$ cat config.mk
export PLATFORM = asap7
export DESIGN_NAME = vc_resp_crossbar3
export DESIGN_NICKNAME = d
export VERILOG_FILES = /design/src/rtl/vc_resp_crossbar3.sv
export SDC_FILE = /design/constraint.sdc
export NUM_CORES = 1
export LEC_CHECK = 0
export BUFFER_PORTS_ARGS = -buffer_cell BUFx2_ASAP7_75t_R
export CORE_ASPECT_RATIO = 0.9
export CORE_MARGIN = 2.5
export CORE_UTILIZATION = 58
export CORNER = TC
export CTS_BUF_LIST = BUFx8_ASAP7_75t_R
export DETAILED_ROUTE_END_ITERATION = 7
export MAX_ROUTING_LAYER = M5
export PLACE_DENSITY = 0.89
export SYNTH_ARGS = -nofsm -noshare
export SYNTH_HDL_FRONTEND = slang
export SYNTH_SLANG_ARGS = --single-unit
$ cat constraint.sdc
# times in ps, capacitances in fF
create_clock -name clk -period 500 [get_ports clk]
set_clock_uncertainty 10 [all_clocks]
set_input_delay 25 -clock clk [delete_from_list [all_inputs] [get_ports clk]]
set_output_delay 25 -clock clk [all_outputs]
set_load 1 [all_outputs]
$ cat src/rtl/vc_resp_crossbar3.sv
// vc_resp_crossbar3: registered, arbitrated 3x3 response crossbar.
// Routes responses from three targets back to three initiators. Each output
// has a round-robin arbiter and a one-entry buffer that can drain and refill
// in the same cycle.
//
// Ports:
//   clk, reset                 clock; synchronous active-low reset
//   in{0,1,2}_val/rdy          input handshake (rdy is combinational)
//   in{0,1,2}_msg/dest/domain  payload, destination (3 = illegal), domain tag
//   out{0,1,2}_val/rdy         output handshake (val is registered)
//   out{0,1,2}_msg/domain      buffered payload and its domain tag
//   drop_err                   sticky flag: an illegal-destination response was discarded
module vc_resp_crossbar3 #(
    parameter int unsigned p_nbits = 32
) (
    input  logic               clk,
    input  logic               reset,
    input  logic               in0_val,
    output logic               in0_rdy,
    input  logic [p_nbits-1:0] in0_msg,
    input  logic [1:0]         in0_dest,
    input  logic               in0_domain,
    input  logic               in1_val,
    output logic               in1_rdy,
    input  logic [p_nbits-1:0] in1_msg,
    input  logic [1:0]         in1_dest,
    input  logic               in1_domain,
    input  logic               in2_val,
    output logic               in2_rdy,
    input  logic [p_nbits-1:0] in2_msg,
    input  logic [1:0]         in2_dest,
    input  logic               in2_domain,
    output logic               out0_val,
    input  logic               out0_rdy,
    output logic [p_nbits-1:0] out0_msg,
    output logic               out0_domain,
    output logic               out1_val,
    input  logic               out1_rdy,
    output logic [p_nbits-1:0] out1_msg,
    output logic               out1_domain,
    output logic               out2_val,
    input  logic               out2_rdy,
    output logic [p_nbits-1:0] out2_msg,
    output logic               out2_domain,
    output logic               drop_err
);

    localparam int unsigned NPORTS = 3;
    localparam int unsigned PTR_W  = 2;

    // Port bundling into arrays so the arbiters can be written as loops.
    logic [NPORTS-1:0]  in_val_a;
    logic [NPORTS-1:0]  in_dom_a;
    logic [NPORTS-1:0]  out_rdy_a;
    logic [1:0]         in_dest_a [NPORTS];
    logic [p_nbits-1:0] in_msg_a  [NPORTS];
    logic [NPORTS-1:0]  in_rdy_c;

    assign in_val_a  = {in2_val, in1_val, in0_val};
    assign in_dom_a  = {in2_domain, in1_domain, in0_domain};
    assign out_rdy_a = {out2_rdy, out1_rdy, out0_rdy};
    assign in_dest_a[0] = in0_dest;
    assign in_dest_a[1] = in1_dest;
    assign in_dest_a[2] = in2_dest;
    assign in_msg_a[0]  = in0_msg;
    assign in_msg_a[1]  = in1_msg;
    assign in_msg_a[2]  = in2_msg;

    // Buffer, arbiter pointer and error-flag state.
    logic [NPORTS-1:0]  out_val_q, out_val_d;
    logic [NPORTS-1:0]  out_dom_q, out_dom_d;
    logic [p_nbits-1:0] out_msg_q [NPORTS];
    logic [p_nbits-1:0] out_msg_d [NPORTS];
    logic [PTR_W-1:0]   ptr_q     [NPORTS];
    logic [PTR_W-1:0]   ptr_d     [NPORTS];
    logic               drop_err_q, drop_err_d;

    // (base + off) mod 3 for operands in 0..2.
    function automatic logic [PTR_W-1:0] rr_add(input logic [PTR_W-1:0] base,
                                                input logic [PTR_W-1:0] off);
        logic [2:0] sum;
        sum = 3'(base) + 3'(off);
        if (sum >= 3'd3) begin
            sum = sum - 3'd3;
        end
        return PTR_W'(sum);
    endfunction

    // Arbitration, input ready, buffer load/drain and drop detection.
    always_comb begin : arb_comb
        logic             found;
        logic [PTR_W-1:0] idx;
        in_rdy_c   = '0;
        out_val_d  = out_val_q;
        out_dom_d  = out_dom_q;
        drop_err_d = drop_err_q;
        found      = 1'b0;
        idx        = '0;
        for (int j = 0; j < NPORTS; j++) begin
            out_msg_d[j] = out_msg_q[j];
            ptr_d[j]     = ptr_q[j];
        end

        for (int j = 0; j < NPORTS; j++) begin
            found = 1'b0;
            // No grants while reset is asserted: nothing may be accepted.
            if (reset && (!out_val_q[j] || out_rdy_a[j])) begin
                for (int k = 0; k < NPORTS; k++) begin
                    idx = rr_add(ptr_q[j], PTR_W'(k));
                    if (!found && in_val_a[idx] && (in_dest_a[idx] == 2'(j))) begin
                        found         = 1'b1;
                        in_rdy_c[idx] = 1'b1;
                        out_msg_d[j]  = in_msg_a[idx];
                        out_dom_d[j]  = in_dom_a[idx];
                        ptr_d[j]      = rr_add(idx, 2'd1);
                    end
                end
            end
            if (found) begin
                out_val_d[j] = 1'b1;
            end else if (out_val_q[j] && out_rdy_a[j]) begin
                out_val_d[j] = 1'b0;
            end
        end

        // Illegal destination: accept and discard, flag the error.
        for (int i = 0; i < NPORTS; i++) begin
            if (reset && in_val_a[i] && (in_dest_a[i] == 2'd3)) begin
                in_rdy_c[i] = 1'b1;
                drop_err_d  = 1'b1;
            end
        end
    end

    // State registers with synchronous active-low reset.
    always_ff @(posedge clk) begin
        if (!reset) begin
            out_val_q  <= '0;
            out_dom_q  <= '0;
            drop_err_q <= 1'b0;
            for (int j = 0; j < NPORTS; j++) begin
                out_msg_q[j] <= '0;
                ptr_q[j]     <= '0;
            end
        end else begin
            out_val_q  <= out_val_d;
            out_dom_q  <= out_dom_d;
            drop_err_q <= drop_err_d;
            for (int j = 0; j < NPORTS; j++) begin
                out_msg_q[j] <= out_msg_d[j];
                ptr_q[j]     <= ptr_d[j];
            end
        end
    end

    assign in0_rdy     = in_rdy_c[0];
    assign in1_rdy     = in_rdy_c[1];
    assign in2_rdy     = in_rdy_c[2];
    assign out0_val    = out_val_q[0];
    assign out1_val    = out_val_q[1];
    assign out2_val    = out_val_q[2];
    assign out0_msg    = out_msg_q[0];
    assign out1_msg    = out_msg_q[1];
    assign out2_msg    = out_msg_q[2];
    assign out0_domain = out_dom_q[0];
    assign out1_domain = out_dom_q[1];
    assign out2_domain = out_dom_q[2];
    assign drop_err    = drop_err_q;

endmodule

# ---- Yosys cells after proc, flatten, opt, wreduce, memory -nomap -nowiden
# Memory sizes are Yosys's and may differ from the RTL's.
# Cells that the tools add are included.
dict set report classes {
  add_sub_neg 33
  magnitude_cmp 45
  n_eq_ne 9
  n_mux 224
  bitwise 23
  reduce_logical 61
}
# operator count
set ops {}
lappend ops {{$mux W32} 33}
lappend ops {{$bmux W32 S2} 9}
lappend ops {{$mux W2} 60}
lappend ops {{$mux W1} 68}
lappend ops {{$mux W3} 18}
lappend ops {{$ge A3 B2 Y1 const B} 15}
lappend ops {{$add A2 B1 Y3 const B} 12}
lappend ops {{$bmux W1 S2} 18}
lappend ops {{$bmux W2 S2} 9}
lappend ops {{$logic_and A1 B1 Y1} 36}
lappend ops {{$sub A2 B2 Y2 const B} 18}
lappend ops {{$ge A3 B3 Y1 const B} 9}
lappend ops {{$lt A2 B3 Y1 const B} 9}
lappend ops {{$not A2 Y3} 9}
lappend ops {{$or A3 B3 Y3} 8}
lappend ops {{$demux W1 S2} 9}
lappend ops {{$ge A2 B1 Y1 const B} 9}
lappend ops {{$eq A2 B2 Y1 const B} 6}
lappend ops {{$reduce_bool A3 Y1} 4}
lappend ops {{$add A2 B2 Y3 const B} 3}
lappend ops {{$logic_not A1 Y1} 9}
lappend ops {{$eq A2 B1 Y1 const B} 3}
lappend ops {{$ge A2 B2 Y1 const B} 3}
lappend ops {{$logic_not A2 Y1} 3}
lappend ops {{4 further kinds} 15}
dict set report word_totals {
  regBits 7
  ram_bits 102
  inputBits 113
  out_inout_bits 106
  elab_cells 404
  memories 2
}
# name depth width read_ports rd_clocked_by_memory_dff wr line
set mem_list {}
lappend mem_list {out_msg_q 3 32 3 0 3 72} ;# logic [p_nbits-1:0] out_msg_q [NPORTS];
lappend mem_list {ptr_q 3 2 3 0 3 74} ;# logic [PTR_W-1:0] ptr_q [NPORTS];

# ---- Depth between registers and ports, before layout
# Gate-level depths: netlist (run 1).
dict set report depth {
  depth_word 41
  mapped_depth 13
  ltp_nobuf 8
}

# ---- Least setup slack after synthesis (run 1)
# Ideal clock, no wire load.
dict set report synth_path {
  kind {register to output}
  startpoint {memory ptr_q[2][0], in the netlist ptr_q[0][4]}
  endpoint {output in0_rdy}
  t_arrival_ps 377.0
  required_ps 465.0
  setup_slack_ps 88.0
  path_stages_with_launch 12
  n_path_buf 3
  cell_sequence {DFFHQNx1 BUFx4f AND2x4 OA211x2 AO221x1 OA211x2 BUFx6f BUFx6f AND2x2 AO21x1 OA211x2 OR4x1}
}
# element line
set synth_lines {}
lappend synth_lines {{start: declaration} 74}
lappend synth_lines {{end: declaration} 19} ;# output logic in0_rdy,

==> results of run 1 <==
## Yosys cell counts
cell / number
AND3x1_ASAP7_75t_R: 278
INVx2_ASAP7_75t_R: 2
INVx1_ASAP7_75t_R: 168
AND2x4_ASAP7_75t_R: 3
AO211x2_ASAP7_75t_R: 7
AO21x1_ASAP7_75t_R: 299
AOI22x1_ASAP7_75t_R: 6
NAND2x1_ASAP7_75t_R: 74
OR4x1_ASAP7_75t_R: 65
OAI22x1_ASAP7_75t_R: 10
BUFx4f_ASAP7_75t_R: 2
AOI21x1_ASAP7_75t_R: 9
AND2x2_ASAP7_75t_R: 240
OR2x2_ASAP7_75t_R: 24
BUFx6f_ASAP7_75t_R: 5
NAND3x1_ASAP7_75t_R: 1
OA31x2_ASAP7_75t_R: 10
OA21x2_ASAP7_75t_R: 122
OR3x1_ASAP7_75t_R: 40
AO222x2_ASAP7_75t_R: 1
NOR3x1_ASAP7_75t_R: 2
OA211x2_ASAP7_75t_R: 163
INVx3_ASAP7_75t_R: 1
AO31x2_ASAP7_75t_R: 1
BUFx2_ASAP7_75t_R: 245
NOR2x1_ASAP7_75t_R: 18
AO221x1_ASAP7_75t_R: 101
BUFx3_ASAP7_75t_R: 14
AOI211x1_ASAP7_75t_R: 10
AND5x1_ASAP7_75t_R: 13
DFFHQNx1_ASAP7_75t_R: 109
AO22x1_ASAP7_75t_R: 31
XNOR2x1_ASAP7_75t_R: 1
AOI221x1_ASAP7_75t_R: 5
NOR2x2_ASAP7_75t_R: 1
AO32x1_ASAP7_75t_R: 18
OAI21x1_ASAP7_75t_R: 13
AND4x1_ASAP7_75t_R: 8
OA33x2_ASAP7_75t_R: 1
## flip-flops by register name (all words and copies together) (netlist names)
register / cells
drop_err: 1
out_dom_q: 3
out_msg_q: 96
out_val_q: 3
ptr_q: 6
## final cells by class
class | count | area share, %
multi-input combinational | 1577 | 68.5
sequential | 109 | 13.6
timing repair buffer | 340 | 12.0
inverter | 171 | 3.24
tap | 134 | 1.67
clock buffer | 10 | 0.746
clock inverter | 5 | 0.280
## cell families after synthesis
logic type | Yosys count | synth area share, %
compound gates | 807 | 41.3
xor+xnor | 1 | 0.0799
buf+inv | 437 | 12.6
flops | 109 | 14.5
simple gates | 767 | 31.5
## per-layer routing
| layer | routed length [um] | vias up |
|---|---|---|
| M7 | 0 | - |
| M6 | 0 | 0 |
| M5 | 692 | 0 |
| M4 | 2000 | 679 |
| M3 | 3600 | 3560 |
| M2 | 1960 | 11300 |
| M1 | - | 7907 |
## path summary, 6_finish.rpt
path	to	startpoint	slack, ps
worst max register to register	out_msg_q[0][34]$_SDFFE_PN0P_	ptr_q[0][2]$_SDFFE_PN0P_	22
worst min-delay path	out_msg_q[0][61]$_SDFFE_PN0P_	in0_msg[29]	2
worst min register to register	out_msg_q[0][94]$_SDFFE_PN0P_	out_msg_q[0][94]$_SDFFE_PN0P_	67
worst max-delay path	in0_rdy	ptr_q[0][5]$_SDFFE_PN0P_	3
## power groups by stage
stage / clock (W) / sequential (W) / combinational (W)
floorplan: 0 / 0.000506 / 0.00221
global placement: 0 / 0.000527 / 0.00252
detailed placement: 0 / 0.000527 / 0.00256
CTS: 0.000175 / 0.000509 / 0.00261
global route: 0.000183 / 0.000516 / 0.00279
finish: 0.000179 / 0.000512 / 0.00274
## per-stage QoR
| step | worst slack (ps) | instance area (um^2) |
|---|---|---|
| floorplan | 88.0 | 219 |
| CTS | 2.06 | 231 |
| global route | -1.59 | 234 |
| finish | 3.29 | 234 |
| detailed placement | 34.3 | 226 |
| global placement | 42.0 | 226 |
## worst max-delay path: stages (launching register included)
cell and delay, ps:
DFFHQNx2_ASAP7_75t_R 85, BUFx12f_ASAP7_75t_R 33, NAND2x1_ASAP7_75t_R 22, OA211x2_ASAP7_75t_R 30, NOR2x1_ASAP7_75t_R 14, OA211x2_ASAP7_75t_R 47
AND3x1_ASAP7_75t_R 27, OR3x1_ASAP7_75t_R 30, OA211x2_ASAP7_75t_R 42, OR4x1_ASAP7_75t_R 36, BUFx3_ASAP7_75t_R 20
## what timing repair did
item / 4_1_cts / 5_1_grt
endpoints found under the setup margin: 3 / 3
endpoints found under the hold margin: 8 / 1
setup buffers: 17 / 21
resized for setup: 12 / 26
hold buffers: 9 / 1
pin swaps: 4 / 12
gates cloned: 1 / 3
==> qor.txt, run 1 <==
=================================================================================
Congestion Overflow GR .............................................            0
Maximum achievable frequency .......................................     2010 MHz
Post-route insts no fill ...........................................        2,346
Crit path DAT ......................................................       462 ps
Relative slew slack ................................................        12.8%
Worst ir drop on vdd ...............................................    0.00674 V
Pleak ..............................................................       221 nW
Slew of the pin with the lowest slew margin ........................       279 ps
Part of the Yosys area used for sequential elements ................        14.5%
Largest fanout on the critical path ................................           36
Part of the total power dissipated in sequential elements ..........        14.9%
Area used by multi-input combinational logic .......................     161 um^2
Part of the cycle the worst path needs .............................        99.3%
Cell count after synthesis .........................................        2,121
Detailed-placement wirelength estimate .............................      5660 um
Outcome ............................................................ complete, no violations
Critical path endpoint category ....................................  output port
Synth-to-Final Area Change .........................................        6.99%
Via count of the first global-routing pass .........................        19.5k
Number of buffers created by CTS ...................................            9
Number of levels in the clock H-tree ...............................            3
Number of buffers on the longest clock path ........................            2
Time the final worst path needs with I/O delays and setup ..........       497 ps
Post-synth net total ...............................................        2,234
Switching portion of total power ...................................        46.3%
Yosys warns ........................................................            3
Clk network pwr share ..............................................         5.2%
Share of layout cells above drive strength 1 .......................        42.7%
Library cell occupying the most area in the post-synthesis netlist . DFFHQNx1_ASAP7_75t_R
Diode insertion count for antenna repair ...........................            0
Count of antenna-violating nets left after detailed routing ........            0
Part of the total power dissipated in combinational logic ..........        79.8%
Average cell area after synthesis ..................................   0.103 um^2
TritonCTS clock tree ...............................................        built
Starting DRC count in detailed routing .............................        1,147
Overall Power ......................................................    0.00343 W
M3 track demand over resource in global routing ....................        29.1%
Nets@finish ........................................................        2,321
Detailed-route DRC error count .....................................            0
Largest cells by area after synthesis .............................. DFFHQNx1_ASAP7_75t_R 15%, AO21x1_ASAP7_75t_R 12%, AND3x1_ASAP7_75t_R 11%
Placed Cells .......................................................        2,279
Total of flip-flops plus latches after synthesis ...................          109
Starting Density ...................................................        59.3%
Max-slew violations ................................................            0
Clock Latency Late Sink ............................................        62 ps
Die H ..............................................................      23.4 um
Per-cell routed wire length ........................................      3.52 um
WL final ...........................................................      8250 um
Critical setup path kind ........................................... register to output port
CTS root buffer .................................................... BUFx8_ASAP7_75t_R
GR Util All Layers .................................................        19.9%
Chip Width .........................................................      25.5 um
Clock transition at the registers of the reported paths ............        22 ps
Placement Rows .....................................................           67
Die Area ...........................................................     597 um^2
Most common library cell in the layout ignoring fill and taps ...... AO21x1_ASAP7_75t_R
Average vias per placed instance ...................................         10.0
CP Data Required Time ..............................................       465 ps
Register-to-Register Path Depth ....................................           11
GR Layer Usage M4 ..................................................        7.61%
Pin count of the biggest net entering global routing ...............           85
Number of cells on the worst hold path .............................            3
Number of sinks driven by the clock tree ...........................          109
Number of ports placed on the die boundary .........................          219
First-pass detailed-route iteration total ..........................            5
Global-route wire length before repair .............................    11,600 um
Maxcap violations ..................................................            0
Last weighted congestion value of the routability-driven placer ....        0.727
Top-area cell type share of the netlist area .......................        14.5%
Fill count .........................................................        1,816
Switching power total ..............................................    0.00159 W
Placeable Area .....................................................     369 um^2
Hold/Removal Path Class ............................................ primary input to register
Final number of setup-violating endpoints ..........................            0
Final total negative setup slack ...................................         0 ps
Final Hold Vio Count ...............................................            0
Launching element type of the critical path ........................     register
Highest-utilization routing layer at the global route stage ........           M2
Power Density ...................................................... 14,600 nW/um^2
Number of distinct library cells after synthesis ...................           39
Utilization after layout ...........................................        63.5%
Count of input and output buffers ..................................          218
Internal power contribution ........................................    0.00184 W
Netlist area before placement ......................................     219 um^2
Footprint of the flip-flops and latches ............................    31.9 um^2
Via count ..........................................................        23.5k
M2 demand-to-capacity share in global routing ......................        31.6%
Leading cell types in the layout, fill and taps excluded ........... 299 x AO21x1_ASAP7_75t_R, 278 x AND3x1_ASAP7_75t_R, 236 x AND2x2_ASAP7_75t_R
Worst hold margin ..................................................      1.67 ps
=================================================================================
Note: power is estimated with default switching activity, not from simulation.
==> inputs of run 2 (changes only) <==
--- a/config.mk
+++ b/config.mk
@@ -8,12 +8,14 @@
 export BUFFER_PORTS_ARGS = -buffer_cell BUFx2_ASAP7_75t_R
 export CORE_ASPECT_RATIO = 0.9
 export CORE_MARGIN = 2.5
-export CORE_UTILIZATION = 58
+export CORE_UTILIZATION = 36
 export CORNER = TC
 export CTS_BUF_LIST = BUFx8_ASAP7_75t_R
 export DETAILED_ROUTE_END_ITERATION = 7
 export MAX_ROUTING_LAYER = M5
-export PLACE_DENSITY = 0.89
+export PLACE_DENSITY = 0.64
+export RECOVER_POWER = 25
+export REMOVE_ABC_BUFFERS = 1
 export SYNTH_ARGS = -nofsm -noshare
 export SYNTH_HDL_FRONTEND = slang
 export SYNTH_SLANG_ARGS = --single-unit
==> run 2 against run 1 <==
  * Cell area is 0.42% lower
  * Sequential share of layout area up 0.058 points
  * First-iteration DRC count is 34% lower
  * Die area up 47%
  * Sequential power is 0.8% lower
  * Register-to-register slack got worse by 16 ps
  * Global-route usage down 6.0 points
  * Sequential cell count unchanged
  * Count of clock-buffer cells in the layout unchanged
  * Clock power about the same
  * Non-clock buffer count is 19 lower
==> qor.txt, run 2 (same netlist as run 1, synthesis figures left out) <==
==============================================================================
Launching element type of the critical path .....................     register
Starting Density ................................................        36.8%   -23 points
Part of the total power dissipated in combinational logic .......        79.6%   -0.2 points
Diode insertion count for antenna repair ........................            0   unchanged
Average vias per placed instance ................................         9.42   -5.8%
Detailed-placement wirelength estimate ..........................      5720 um   +1.1%
Per-cell routed wire length .....................................      3.43 um   -2.3%
Worst ir drop on vdd ............................................    0.00648 V   -3.9%
Share of layout cells above drive strength 1 ....................        42.1%   -0.61 points
Part of the cycle the worst path needs ..........................        99.3%   about the same
TritonCTS clock tree ............................................        built
Final Hold Vio Count ............................................            0   unchanged
Crit path DAT ...................................................       462 ps   about the same
Final number of setup-violating endpoints .......................            0   unchanged
Placement Rows ..................................................           85   +27%
Chip Width ......................................................      31.0 um   +22%
Part of the total power dissipated in sequential elements .......        15.0%   about the same
Global-route wire length before repair ..........................    11,600 um   +0.59%
Via count .......................................................        22.6k   -3.5%
Hold/Removal Path Class ......................................... primary input to register
Die Area ........................................................     881 um^2   +47%
Detailed-route DRC error count ..................................            0   unchanged
Largest fanout on the critical path .............................           18   -50%
Internal power contribution .....................................    0.00180 W   -2.5%
Post-route insts no fill ........................................        2,405   +2.5%
Largest registers ............................................... out_msg_q (96), ptr_q (6)
Fill count ......................................................        3,080   +70%
CTS root buffer ................................................. BUFx8_ASAP7_75t_R
Worst hold margin ...............................................      3.21 ps   +1.54 ps
Critical Path Start ............................................. ptr_q[0][4]$_SDFFE_PN0P_
Number of buffers created by CTS ................................            9   unchanged
CP Data Required Time ...........................................       465 ps   about the same
WL final ........................................................      8260 um   +0.15%
Die H ...........................................................      28.4 um   +21%
Pleak ...........................................................       214 nW   -3.1%
Maxcap violations ...............................................            0   unchanged
Clock Latency Late Sink .........................................        62 ps   about the same
Number of ports placed on the die boundary ......................          219   unchanged
Switching portion of total power ................................        46.8%   +0.55 points
Number of sinks driven by the clock tree ........................          109   unchanged
Starting DRC count in detailed routing ..........................          756   -34%
Nets@finish .....................................................        2,300   -0.90%
Time the final worst path needs with I/O delays and setup .......       497 ps   -0.00580 ps
Via count of the first global-routing pass ......................        18.8k   -3.7%
Slew of the pin with the lowest slew margin .....................       179 ps   -100 ps
Number of levels in the clock H-tree ............................            3   unchanged
Least setup slack across all paths after layout .................      3.30 ps   +0.00580 ps
Switching power total ...........................................    0.00158 W   -0.34%
GR Util All Layers ..............................................        13.8%   -6.0 points
Pin count of the biggest net entering global routing ............           67   -21%
Placeable Area ..................................................     595 um^2   +61%
Utilization after layout ........................................        39.2%   -24 points
First-pass detailed-route iteration total .......................            4   -1
Max reg flops ...................................................           96   unchanged
Max-slew violations .............................................            0   unchanged
Last weighted congestion value of the routability-driven placer .        0.694   -4.5%
Sum of routed wire segments on M2 ...............................      2720 um   +39%
Count of input and output buffers ...............................          218   unchanged
Congestion Overflow GR ..........................................            0   unchanged
Outcome ......................................................... complete, no violations
Pre-CTS setup slack .............................................      27.3 ps   -6.91 ps
M3 routed wirelength ............................................      3660 um   +1.7%
Synth-to-Final Area Change ......................................        6.54%
Leading cell types in the layout, fill and taps excluded ........ 298 x AO21x1_ASAP7_75t_R, 278 x AND3x1_ASAP7_75t_R, 242 x BUFx2_ASAP7_75t_R
Count of antenna-violating nets left after detailed routing .....            0   unchanged
Relative slew slack .............................................        44.1%   +31 points
Worst Min Path Start ............................................  in1_msg[18]
Placed Cells ....................................................        2,352   +3.2%
Maximum achievable frequency ....................................     2010 MHz   about the same
M4 layer wire length in the routed design .......................      1470 um   -27%
Top register by number of flip-flops ............................    out_msg_q
Number of buffers on the longest clock path .....................            2   unchanged
Clk network pwr share ...........................................         5.3%   about the same
Unrepaired setup endpoints after global routing .................         true
Power Density ................................................... 14,500 nW/um^2   -1.1%
Critical path endpoint category .................................  output port
Most common library cell in the layout ignoring fill and taps ... AO21x1_ASAP7_75t_R
Crit Reg-Reg Startpoint ......................................... ptr_q[0][4]$_SDFFE_PN0P_
Clock transition at the registers of the reported paths .........        24 ps   +3 ps
Critical setup path kind ........................................ register to output port
==============================================================================
==> run 2: timing repair <==
action / 4_1_cts / 5_1_grt
pin swaps: 3 / 2
setup buffers: 11 / 1
setup endpoints to repair: 3 / 9
endpoints found under the hold margin: 26 / 1
resized for setup: 6 / 3
hold buffers: 24 / 1
==> run 2: per-stage QoR <==
stage          setup TNS [ps]  total power (W)  area, um^2
3_5_place_dp                0          0.00313         228
4_1_cts                     0          0.00333         233
6_report                    0          0.00338         233
5_1_grt                 -27.5          0.00347         233
3_3_place_gp                0          0.00311         228
2_1_floorplan          -53243          0.00254         199
==> run 2: metal layers <==
| metal | GRT usage [%] | part of all wire, % |
|---|---|---|
| M2 | 23.7 | 33 |
| M3 | 20.4 | 44 |
| M4 | 4.63 | 18 |
| M5 | 3.01 | 5.0 |
| M6 | - | 0 |
| M7 | - | 0 |
==> run 2: worst paths after layout <==
kind                            slack, ps                       endpoint  cells past startpoint
worst max register to register          6  out_msg_q[0][84]$_SDFFE_PN0P_                     10
worst min register to register         61  out_msg_q[0][77]$_SDFFE_PN0P_                      2
worst max-delay path                    3                        in1_rdy                      9
worst min-delay path                    3  out_msg_q[0][82]$_SDFFE_PN0P_                      4
==> run 2: layout make-up <==
class,count,area [um^2],share of cell area [%]
clock buffer,10,1.75,0.750
timing repair buffer,321,25.6,11.0
multi-input combinational,1575,160,68.5
inverter,171,7.60,3.25
clock inverter,6,0.467,0.200
sequential,109,31.9,13.7
tap,213,6.21,2.66
==> run 2: worst max-delay path, stage by stage, from the launching register on <==
cell	delay, ps
DFFHQNx2_ASAP7_75t_R	76
INVx3_ASAP7_75t_R	37
AND2x2_ASAP7_75t_R	38
AO221x1_ASAP7_75t_R	47
AO211x2_ASAP7_75t_R	58
OA211x2_ASAP7_75t_R	40
AO211x2_ASAP7_75t_R	29
OAI21x1_ASAP7_75t_R	17
OR3x1_ASAP7_75t_R	33
BUFx2_ASAP7_75t_R	22
==> run 2: power by group through the flow <==
stage | registers, W | logic (W) | clock network [W]
CTS | 0.000508 | 0.00264 | 0.000180
global placement | 0.000525 | 0.00258 | 0
global route | 0.000513 | 0.00277 | 0.000189
finish | 0.000508 | 0.00269 | 0.000180
detailed placement | 0.000525 | 0.00261 | 0
floorplan | 0.000601 | 0.00194 | 0
